File: src/rtl/ssp_pkg.sv
// Shared SSP definitions: default FIFO geometry and the interrupt-threshold clamp
// used by both the receive and transmit FIFOs.
package ssp_pkg;

    localparam int unsigned SSP_DATA_WIDTH = 8;
    localparam int unsigned SSP_RX_DEPTH   = 4;

    // Out-of-range thresholds are folded into 1..depth so the level compare stays meaningful.
    function automatic int unsigned clamp_threshold(input int unsigned thr, input int unsigned depth);
        if (thr == 32'd0) begin
            return 32'd1;
        end
        if (thr > depth) begin
            return depth;
        end
        return thr;
    endfunction

endpackage

File: src/rtl/fifo_ptr_ctrl.sv
// Read/write pointers and occupancy counter for a power-of-two circular FIFO.
// Full and empty come from the level counter, so the pointers may be equal in both cases.
module fifo_ptr_ctrl #(
    parameter int unsigned DEPTH = 4,
    parameter int unsigned AW    = $clog2(DEPTH)
) (
    input  logic          clk,
    input  logic          rst_n,
    input  logic          push_req,
    input  logic          pop_req,
    output logic [AW-1:0] wr_ptr,
    output logic [AW-1:0] rd_ptr,
    output logic [AW:0]   level,
    output logic          empty,
    output logic          full,
    output logic          wr_en,
    output logic          overrun
);

    localparam logic [AW:0] LEVEL_MAX = (AW + 1)'(DEPTH);

    logic do_pop;

    assign empty   = (level == '0);
    assign full    = (level == LEVEL_MAX);
    assign do_pop  = pop_req & ~empty;
    // A simultaneous pop frees a slot, so a push into a full FIFO still lands.
    assign wr_en   = push_req & (~full | do_pop);
    assign overrun = push_req & full & ~do_pop;

    // NOTE: sequential state uses non-blocking assignments so every register samples pre-edge values.
    always_ff @(posedge clk or negedge rst_n) begin
        if (!rst_n) begin
            wr_ptr <= '0;
            rd_ptr <= '0;
            level  <= '0;
        end else begin
            if (wr_en) begin
                wr_ptr <= wr_ptr + AW'(1);
            end
            if (do_pop) begin
                rd_ptr <= rd_ptr + AW'(1);
            end
            if (wr_en && !do_pop) begin
                level <= level + (AW + 1)'(1);
            end else if (do_pop && !wr_en) begin
                level <= level - (AW + 1)'(1);
            end
        end
    end

endmodule

File: src/rtl/rx_fifo_param.sv
// SSP receive FIFO: buffers words from the receive shifter and presents the head
// word show-ahead on the APB read path, with level/overrun interrupts and status.
module rx_fifo_param
    import ssp_pkg::*;
#(
    parameter int unsigned DATA_WIDTH = SSP_DATA_WIDTH,
    parameter int unsigned DEPTH      = SSP_RX_DEPTH,
    parameter int unsigned AW         = $clog2(DEPTH)
) (
    input  logic                  PCLK,
    input  logic                  CLEAR_B,
    input  logic                  PSEL,
    input  logic                  PWRITE,
    input  logic [DATA_WIDTH-1:0] RxData,
    input  logic                  NextWord,
    input  logic [AW:0]           RxThreshold,
    input  logic                  OverrunClr,
    output logic [DATA_WIDTH-1:0] PRDATA,
    output logic                  SSPRXINTR,
    output logic                  SSPRORINTR,
    output logic [AW:0]           RxLevel,
    output logic                  RxEmpty,
    output logic                  RxFull
);

    logic [DATA_WIDTH-1:0] mem [DEPTH];
    logic [AW-1:0]         wr_ptr;
    logic [AW-1:0]         rd_ptr;
    logic                  wr_en;
    logic                  overrun;
    logic [AW:0]           thr_eff;

    fifo_ptr_ctrl #(
        .DEPTH (DEPTH),
        .AW    (AW)
    ) u_ptr_ctrl (
        .clk      (PCLK),
        .rst_n    (CLEAR_B),
        .push_req (NextWord),
        .pop_req  (PSEL & ~PWRITE),
        .wr_ptr   (wr_ptr),
        .rd_ptr   (rd_ptr),
        .level    (RxLevel),
        .empty    (RxEmpty),
        .full     (RxFull),
        .wr_en    (wr_en),
        .overrun  (overrun)
    );

    // NOTE: storage is deliberately not reset; empty gating on PRDATA hides stale contents.
    always_ff @(posedge PCLK) begin
        if (wr_en) begin
            mem[wr_ptr] <= RxData;
        end
    end

    // Overrun has priority over the clear so a coincident overrun is never lost.
    always_ff @(posedge PCLK or negedge CLEAR_B) begin
        if (!CLEAR_B) begin
            SSPRORINTR <= 1'b0;
        end else if (overrun) begin
            SSPRORINTR <= 1'b1;
        end else if (OverrunClr) begin
            SSPRORINTR <= 1'b0;
        end
    end

    assign PRDATA    = RxEmpty ? '0 : mem[rd_ptr];
    assign thr_eff   = (AW + 1)'(clamp_threshold(32'(RxThreshold), DEPTH));
    assign SSPRXINTR = (RxLevel >= thr_eff);

endmodule

File: config.mk
export PLATFORM = ihp-sg13g2
export DESIGN_NAME = rx_fifo_param
export DESIGN_NICKNAME = d
export VERILOG_FILES = /design/src/rtl/ssp_pkg.sv /design/src/rtl/fifo_ptr_ctrl.sv /design/src/rtl/rx_fifo_param.sv
export SDC_FILE = /design/constraint.sdc
export NUM_CORES = 1
export LEC_CHECK = 0
export ABC_CLOCK_PERIOD_IN_PS = 2100
export BUFFER_PORTS_ARGS = -buffer_cell sg13g2_buf_2
export CAP_MARGIN = 20
export CELL_PAD_IN_SITES_DETAIL_PLACEMENT = 0
export CELL_PAD_IN_SITES_GLOBAL_PLACEMENT = 1
export CORE_MARGIN = 22
export CORE_UTILIZATION = 45
export CTS_CLUSTER_SIZE = 5
export DETAILED_ROUTE_END_ITERATION = 12
export GPL_TIMING_DRIVEN = 0
export PLACE_DENSITY_LB_ADDON = 0.1
export SKIP_CTS_REPAIR_TIMING = 1
export SYNTH_ARGS = -nofsm -noshare
export SYNTH_HDL_FRONTEND = slang
export SYNTH_HIERARCHICAL = 1
export SYNTH_SLANG_ARGS = --single-unit
File: constraint.sdc
create_clock -name PCLK -period 2.1 [get_ports PCLK]
set_clock_uncertainty 0.1 [all_clocks]
set_input_delay 0.525 -clock PCLK [delete_from_list [all_inputs] [get_ports PCLK]]
set_output_delay 0.525 -clock PCLK [all_outputs]
set_load 0.01 [all_outputs]
==> results of run 1 <==
==> sequential cells by signal, summed over array words and instances, names as in the netlist <==
register	count
mem	32
u_ptr_ctrl/wr_ptr	2
u_ptr_ctrl/level	3
SSPRORINTR	1
u_ptr_ctrl/rd_ptr	2
==> final timing paths <==
kind	endpoint	slack, ns	cells past startpoint
setup / recovery	mem[0][5]	0.21	8
hold / removal	u_ptr_ctrl/rd_ptr[1]	0.18	1
setup reg to reg	mem[0][5]	0.56	7
hold reg to reg	u_ptr_ctrl/rd_ptr[1]	0.18	1
max in group asynchronous	u_ptr_ctrl/wr_ptr[1]	1.41	1
min in group asynchronous	u_ptr_ctrl/wr_ptr[0]	0.47	1
==> layout by cell type (no fill, tap or decap) <==
cell      count
a21o_1        3
a21oi_1       3
a221oi_1      2
and2_1        3
buf_1         5
buf_2        31
buf_4        11
dfrbpq_1     40
inv_1         7
inv_2         1
inv_4         1
mux2_1       34
mux2_2        1
mux4_1        8
nand2_1       2
nand2b_1      1
nand3_1       2
nor2_1        2
nor2b_1      12
nor3_1        2
nor3_2        2
nor4_1        1
o21ai_1       5
or2_2         1
tiehi        32
xnor2_1       4
xor2_1        1
==> per-stage QoR <==
step	total power [W]	instance area (µm²)	std cells	setup WS (ns)
floorplan	0.00243	3720	175	0.338
CTS	0.00312	4140	217	0.144
detailed placement	0.00279	4010	208	-0.0462
global placement	0.00273	3990	205	-0.000870
finish	0.00307	4140	217	0.215
global route	0.00323	4140	217	0.0652
==> logic make-up after synthesis <==
kind of cell	count (synthesis)	synth area share, %
multiplexers	43	26.9
flip-flops	40	56.1
AND/OR/NAND/NOR	28	7.58
buffers and inverters	14	3.12
AO/OA/AOI/OAI	13	4.00
XOR/XNOR	5	2.08
other	1	0.208
==> power by group through the flow <==
stage,clock network [W],logic (W),registers (W)
3_3_place_gp,0,0.00103,0.00170
4_1_cts,0.000329,0.00109,0.00170
5_1_grt,0.000356,0.00116,0.00172
6_report,0.000319,0.00106,0.00169
3_5_place_dp,0,0.00108,0.00171
2_1_floorplan,0,0.000751,0.00168
==> layer usage <==
metal	up-vias	global-route usage, %	part of all wire (%)
Metal2	553	12.9	56
Metal3	6	7.99	44
Metal1	670	-	-
Metal5	-	0	0
Metal4	0	0	0.21
==> final cells by class <==
| class | count | area (µm²) |
|---|---|---|
| fill | 439 | 3490 |
| sequential | 40 | 1960 |
| multi-input combinational | 89 | 1420 |
| timing repair buffer | 33 | 294 |
| tie | 32 | 232 |
| clock buffer | 9 | 131 |
| inverter | 9 | 56.2 |
| buffer | 5 | 52.6 |
==> reports/results.ini, run 1 <==
[sta]
hold_violations = 0
setup-violations-final = 0
fin_crit_sh_pct = 89.8
slew_viol_final = 0
fmax_mhz = 530
hold_slack_ns = 0.177
max_slew_margin_pct = 81.7
rsz0062_at_grt = false
period_minus_slack_ns = 1.89
tightest_slew_ns = 0.458
fanout_violations = 0
fin_setup_tns_ns = 0

[finish]
insertedDiodeCount = 0
final_net_count = 236
fin_util_pct = 54.3
drive_above_1_share_pct = 22.1
syn2layout_area_growth_pct = 18.6

[grt]
track_usage_pct = 5.07
overflow = 0
antenna_found_initial = 0
grt_pass1_vias = 1352
grt_max_degree = 9
grt_pass1_wl_um = 9380

[synth]
synth.most_common_cell = dfrbpq_1
synthFlopType = dfrbpq_1
synth_area_mm2 = 0.00349
netlist_top_cells_count = dfrbpq_1 (40), mux2_1 (34), nor2b_1 (12)
avgSynthCellArea_um2 = 24.3
postSynthCellCount = 144
ys_ff_latch = 40
synth_area_leaders = dfrbpq_1 (56%), mux2_1 (18%), mux4_1 (8.7%), nor2b_1 (3.1%), xnor2_1 (1.7%)
synth-seq-area-share_pct = 56.1
yosysTopAreaCellShare_pct = 56.1
yosysUniqueCellTypes = 27
yosys.area.top_type = dfrbpq_1
ys_warn_count = 4

[routing]
drcViolationCount = 0
route.metal4.wl_um = 13
ant_nets = 0
dr.pass1.iters = 4
wl_metal2_um = 3370
wl_metal3_um = 2670
drt_iter0_drc = 71
via_count = 1229
wire_per_inst_um = 27.9
wl_um = 6060
via_per_inst = 5.66

[worst_setup_path]
path_delay_family = simple AND/OR/NAND/NOR gates
startpoint_type = primary input
crit_slowest_cell = nor3_2
path_cells = buf_2, nor2b_1, nand2b_1, o21ai_1, inv_1, inv_4, nor3_2, mux2_1
cp.arrival_ns = 1.89
cp.required_ns = 2.10
crit_type = in -> reg
r2r-start = u_ptr_ctrl/level[2]
slowest_delay_ns = 0.38
cp-startpoint = PSEL
end_kind = register
path_max_fanout = 8
worstPathBufferInverterCount = 3

[floorplan]
rows = 23
die_area_mm2 = 0.0175
die_w_um = 132
nWellTaps = 0
pin_count = 32
die-height_um = 132
core_mm2 = 0.00764
start_util_pct = 45.8

[power]
power_leakage_nw = 237
p_int_w = 0.00235
p_per_area_mw_per_mm2 = 741
pwr-share-seq_pct = 55.1
comb_power_share_pct = 34.5
p_switching_w = 0.000722
clock_power_share_pct = 10.4
switching_share_pct = 23.5
ir_drop_v = 0.00336

[clock_network]
cts_tree = done
cts-buffers-inserted = 9
cts_root_buf = buf_4
clk_latency_ns = 0.22
clock_path_buffers = 2
clkTransAtPathRegs_ns = 0.04
cts_htree_levels = 3
cts.sinks = 40

[worst_hold_path]
hold_path.class = reg -> reg
min_from = u_ptr_ctrl/rd_ptr[1]

[placed_design]
portBuffers = 30
dp_hpwl_um = 4620
gp_congestion = 0.501

[flow_run]
cap_violations = 0

[run_status]
outcome = completed

Power figures use the tool's default switching activity.
==> run 2, diff against run 1 <==
==> constraint.sdc (replaced) <==
create_clock -name PCLK -period 2.1 [get_ports PCLK]
set_clock_uncertainty 0.1 [all_clocks]
set_input_delay 0.63 -clock PCLK [delete_from_list [all_inputs] [get_ports PCLK]]
set_output_delay 0.63 -clock PCLK [all_outputs]
set_load 0.01 [all_outputs]
==> run 2 against run 1 <==
Combinational power barely moved. Count of clock-buffer cells in the layout stayed put. Sequential share of layout area fell by 0.61 points. Total power increased by 0.97%. Hold slack about the same. Critical path depth decreased by 3. Critical path type is now reg -> out.
==> reports/results.ini, run 2 (synthesized netlist as in run 1, its figures left out) <==
[grt]
grt_pass1_vias = 1352  ; unchanged
grt_pass1_wl_um = 9380  ; unchanged
overflow = 0  ; unchanged
antenna_found_initial = 0  ; unchanged
grt_max_degree = 9  ; unchanged
track_usage_pct = 5.07  ; unchanged

[finish]
reg.largest.list = mem: 32 flops, u_ptr_ctrl/level: 3 flops
final_net_count = 238  ; +0.85%
syn2layout_area_growth_pct = 20.1
mostFrequentLayoutCells = dfrbpq_1 (40), mux2_1 (34), tiehi (32), buf_2 (31), nor2b_1 (12)
top_register = mem
insertedDiodeCount = 0  ; unchanged
drive_above_1_share_pct = 23.3  ; +1.2 points
largest_register_ffs = 32  ; unchanged
layout_commonest_cell = dfrbpq_1

[power]
switching_share_pct = 23.6  ; +0.069 points
total_power_w = 0.00310  ; +0.97%
power_leakage_nw = 236  ; -0.65%
ir_drop_v = 0.00370  ; +10%
p_int_w = 0.00237  ; +0.88%
clock_power_share_pct = 10.3  ; about the same
p_switching_w = 0.000731  ; +1.3%
p_per_area_mw_per_mm2 = 738  ; -0.34%
pwr-share-seq_pct = 54.7  ; -0.4 points
comb_power_share_pct = 35.0  ; +0.5 points

[worst_setup_path]
cp-startpoint = u_ptr_ctrl/level[2]
path_cells = buf_1, nor3_2, buf_1, nor2b_1, buf_2
startpoint_type = register
r2r-start = u_ptr_ctrl/level[2]
cp.required_ns = 1.37  ; -0.73 ns
crit_type = reg -> out
critical_path.most_common_cell = buf_1
crit_slowest_cell = buf_1
end_kind = output pin
slowest_delay_ns = 0.23  ; -0.15 ns
path_max_fanout = 8  ; unchanged
cp.arrival_ns = 1.16  ; -0.73 ns

[floorplan]
rows = 23  ; unchanged
die_area_mm2 = 0.0175  ; unchanged
die_w_um = 132  ; unchanged
pin_count = 32  ; unchanged
die-height_um = 132  ; unchanged
core_mm2 = 0.00764  ; unchanged
start_util_pct = 45.8  ; unchanged
nWellTaps = 0  ; unchanged

[sta]
hold_violations = 0  ; unchanged
rsz0062_at_grt = false
slew_viol_final = 0  ; unchanged
period_minus_slack_ns = 1.89  ; +0.00266 ns
tightest_slew_ns = 0.315  ; -0.143 ns
setup_slack_ns = 0.212  ; -0.00266 ns
fmax_mhz = 530  ; -0.14%
setup-violations-final = 0  ; unchanged
fanout_violations = 0  ; unchanged
max_slew_margin_pct = 87.4  ; +5.7 points
fin_crit_sh_pct = 89.9  ; +0.13 points

[run_status]
outcome = completed

[placed_design]
preCtsSetupSlack_ns = -0.151  ; -0.105 ns
gp_congestion = 0.501  ; unchanged
dp_hpwl_um = 4620  ; unchanged
portBuffers = 30  ; unchanged

[worst_hold_path]
min_from = u_ptr_ctrl/rd_ptr[1]
hold_path.class = reg -> reg

[clock_network]
cts_tree = done
clkTransAtPathRegs_ns = 0.04  ; about the same
cts_root_buf = buf_4
clk_latency_ns = 0.22  ; about the same
cts_htree_levels = 3  ; unchanged
clock_path_buffers = 2  ; unchanged
cts-buffers-inserted = 9  ; unchanged
cts.sinks = 40  ; unchanged

[routing]
drcViolationCount = 0  ; unchanged
ant_nets = 0  ; unchanged
wire_per_inst_um = 27.7  ; -0.65%
dr.pass1.iters = 4  ; unchanged
via_per_inst = 5.64  ; -0.43%
drt_iter0_drc = 59  ; -17%
via_count = 1235  ; +0.49%
wl_um = 6080  ; +0.26%

[flow_run]
cap_violations = 0  ; unchanged

run 2: layout make-up:
cell class	instances	area (µm²)
Multi-Input combinational cell	89	1430
Buffer	5	52.6
Timing Repair Buffer	35	341
Sequential cell	40	1960
Tie cell	32	232
Clock buffer	9	131
Inverter	9	56.2
Fill cell	433	3440
run 2: path summary, 6_finish.rpt:
path,endpoint,slack (ns),cells past startpoint
worst min register to register,u_ptr_ctrl/rd_ptr[1],0.18,1
worst max-delay path,PRDATA[0],0.21,5
worst max register to register,mem[3][6],0.56,7
worst min-delay path,u_ptr_ctrl/rd_ptr[1],0.18,1
max in group asynchronous,u_ptr_ctrl/wr_ptr[0],1.31,1
min in group asynchronous,u_ptr_ctrl/level[1],0.57,1
run 2: power groups by stage:
stage | combinational, W | sequential, W | clock [W]
2_1_floorplan | 0.000751 | 0.00168 | 0
3_3_place_gp | 0.00103 | 0.00170 | 0
3_5_place_dp | 0.00108 | 0.00171 | 0
4_1_cts | 0.00109 | 0.00170 | 0.000329
5_1_grt | 0.00118 | 0.00172 | 0.000356
6_report | 0.00109 | 0.00170 | 0.000318
run 2: layer usage:
metal / track usage [%] / vias to the layer above / wire length [µm]
Metal1: - / 674 / -
Metal2: 12.9 / 557 / 3360
Metal3: 7.99 / 4 / 2700
Metal4: 0 / 0 / 7
Metal5: 0 / - / 0
run 2: worst max-delay path, delay by kind of cell (launching register included):
| family | cells | cell delay, ns |
|---|---|---|
| flops | 1 | 0.21 |
| simple gates | 2 | 0.25 |
| buf+inv | 3 | 0.48 |
run 2: stage by stage:
step / area, µm² / utilization (%) / TNS, ns / instances / hold slack, ns
global route: 4200 / 55.0 / 0 / 219 / 0.193
CTS: 4140 / 54.3 / 0 / 217 / 0.181
global placement: 3990 / 52.3 / -1.61 / 205 / 0.163
floorplan: 3720 / - / 0 / 175 / 0.154
detailed placement: 4010 / 52.6 / -2.02 / 208 / 0.168
finish: 4200 / 55.0 / 0 / 219 / 0.177
==> run 3, diff against run 2 <==
--- a/config.mk
+++ b/config.mk
@@ -6,7 +6,7 @@
 export NUM_CORES = 1
 export LEC_CHECK = 0
 export ABC_CLOCK_PERIOD_IN_PS = 2100
-export BUFFER_PORTS_ARGS = -buffer_cell sg13g2_buf_2
+export BUFFER_PORTS_ARGS = -buffer_cell sg13g2_buf_4
 export CAP_MARGIN = 20
 export CELL_PAD_IN_SITES_DETAIL_PLACEMENT = 0
 export CELL_PAD_IN_SITES_GLOBAL_PLACEMENT = 1
@@ -16,6 +16,7 @@
 export DETAILED_ROUTE_END_ITERATION = 12
 export GPL_TIMING_DRIVEN = 0
 export PLACE_DENSITY_LB_ADDON = 0.1
+export REMOVE_ABC_BUFFERS = 1
 export SKIP_CTS_REPAIR_TIMING = 1
 export SYNTH_ARGS = -nofsm -noshare
 export SYNTH_HDL_FRONTEND = slang
==> run 3 against run 2 <==
Sequential power hardly changed. Utilization is 2.2 points higher. Flip-flop and latch count stayed put. Fmax is 1.8% higher. Count of clock-buffer cells in the layout stayed put. Routed wire length is 0.53% lower. Register-to-register slack better by 0.08 ns. Global-route usage hardly changed. Combinational power is 7% higher. Via count is 0.32% higher. Critical path type unchanged. Largest cell class unchanged.
==> reports/results.ini, run 3 (synthesized netlist as in run 1, its figures left out) <==
[run_status]
outcome = completed

[grt]
track_usage_pct = 5.04  ; -0.029 points
grt_max_degree = 9  ; unchanged
grt_pass1_vias = 1321  ; -2.3%
overflow = 0  ; unchanged
antenna_found_initial = 0  ; unchanged
grt_pass1_wl_um = 9230  ; -1.6%

[power]
p_per_area_mw_per_mm2 = 731  ; -1.0%
total_power_w = 0.00319  ; +3.0%
power_leakage_nw = 234  ; -0.74%
ir_drop_v = 0.00983  ; +170%

[routing]
drt_iter0_drc = 63  ; +6.8%
via_count = 1239  ; +0.32%
dr.pass1.iters = 4  ; unchanged
wire_per_inst_um = 27.6  ; -0.53%
ant_nets = 0  ; unchanged
drcViolationCount = 0  ; unchanged
wl_um = 6040  ; -0.53%
via_per_inst = 5.66  ; +0.32%

[clock_network]
cts_tree = done
cts_root_buf = buf_4
clk_latency_ns = 0.23  ; about the same
cts_htree_levels = 3  ; unchanged
clock_path_buffers = 2  ; unchanged
cts.sinks = 40  ; unchanged
cts-buffers-inserted = 9  ; unchanged
clkTransAtPathRegs_ns = 0.04  ; about the same

[finish]
final_design_area_no_fill_mm2 = 0.00437  ; +4.1%
syn2layout_area_growth_pct = 25.0
drive_above_1_share_pct = 23.7  ; +0.46 points
largest_register_ffs = 32  ; unchanged
top_register = mem
layout_commonest_cell = buf_4
stdcell_count = 219  ; unchanged
reg.largest.list = mem: 32 flops, u_ptr_ctrl/level: 3 flops
mostFrequentLayoutCells = buf_4 (42), dfrbpq_1 (40), mux2_1 (34), tiehi (32), nor2b_1 (12)
fillers = 394  ; -9.0%
final_net_count = 238  ; unchanged
fin_util_pct = 57.2  ; +2.2 points
insertedDiodeCount = 0  ; unchanged

[placed_design]
place_area_mm2 = 0.00415  ; +3.5%
gp_congestion = 0.502  ; +0.14%
portBuffers = 31  ; +3.3%
dp_hpwl_um = 4600  ; -0.36%
dpl.cell_count = 206  ; -0.96%

[worst_setup_path]
path_max_fanout = 8  ; unchanged
path_cells = buf_2, mux4_1, nor2b_1, buf_4
startpoint_type = register
crit_type = reg -> out
end_kind = output pin
cp.required_ns = 1.37  ; about the same
slowest_delay_ns = 0.28  ; +0.05 ns
crit_slowest_cell = mux4_1
worstPathBufferInverterCount = 2  ; -1
path_delay_family = buffers and inverters
cp.arrival_ns = 1.13  ; -0.03 ns

[sta]
tightest_slew_ns = 0.271  ; -0.0440 ns
fin_setup_tns_ns = 0  ; unchanged
fanout_violations = 0  ; unchanged
max_slew_margin_pct = 89.2  ; +1.8 points
fmax_mhz = 539  ; +1.8%
slew_viol_final = 0  ; unchanged
setup-violations-final = 0  ; unchanged
fin_crit_sh_pct = 88.4  ; -1.6 points
rsz0062_at_grt = false
hold_violations = 0  ; unchanged
period_minus_slack_ns = 1.86  ; -0.0326 ns

[floorplan]
start_util_pct = 45.8  ; unchanged
die-height_um = 132  ; unchanged
rows = 23  ; unchanged
die_area_mm2 = 0.0175  ; unchanged
core_mm2 = 0.00764  ; unchanged
pin_count = 32  ; unchanged
die_w_um = 132  ; unchanged
nWellTaps = 0  ; unchanged

[flow_run]
cap_violations = 0  ; unchanged

[worst_hold_path]
hold_path.class = reg -> reg

==> run 3: path summary, 6_finish.rpt <==
path                                             end                  from  slack, ns  cells after the start
worst min-delay path                       mem[3][6]             mem[3][6]       0.22                      1
max in group asynchronous       u_ptr_ctrl/rd_ptr[1]               CLEAR_B       1.36                      1
worst max register to register             mem[2][2]   u_ptr_ctrl/level[1]       0.64                      7
min in group asynchronous       u_ptr_ctrl/wr_ptr[1]               CLEAR_B       0.52                      1
worst max-delay path                       PRDATA[7]  u_ptr_ctrl/rd_ptr[0]       0.24                      4
worst min register to register             mem[3][6]             mem[3][6]       0.22                      1
==> run 3: report_power, final <==
part	switching (W)	total [W]	internal, W
logic	0.000413	0.00117	0.000756
clock network	0.000164	0.000320	0.000157
registers	0.000157	0.00170	0.00155
total	0.000734	0.00319	0.00246
==> run 3: area by class of cell <==
| class | count | area, µm² | area share (%) |
|---|---|---|---|
| sequential | 40 | 1960 | 44.9 |
| tie | 32 | 232 | 5.32 |
| inverter | 9 | 56.2 | 1.29 |
| clock buffer | 9 | 131 | 2.99 |
| timing repair buffer | 40 | 564 | 12.9 |
| multi-input combinational | 89 | 1430 | 32.6 |
==> run 3: routing by layer <==
| metal | global-route usage (%) | routed length (µm) |
|---|---|---|
| Metal4 | 0 | 109 |
| Metal5 | 0 | 0 |
| Metal3 | 7.40 | 2510 |
| Metal2 | 13.5 | 3420 |
==> run 3: per-stage QoR <==
step	worst slack (ns)	hold slack, ns
floorplan	0.229	0.199
global placement	-0.191	0.208
detailed placement	-0.194	0.211
CTS	0.0341	0.223
global route	0.152	0.228
finish	0.245	0.219
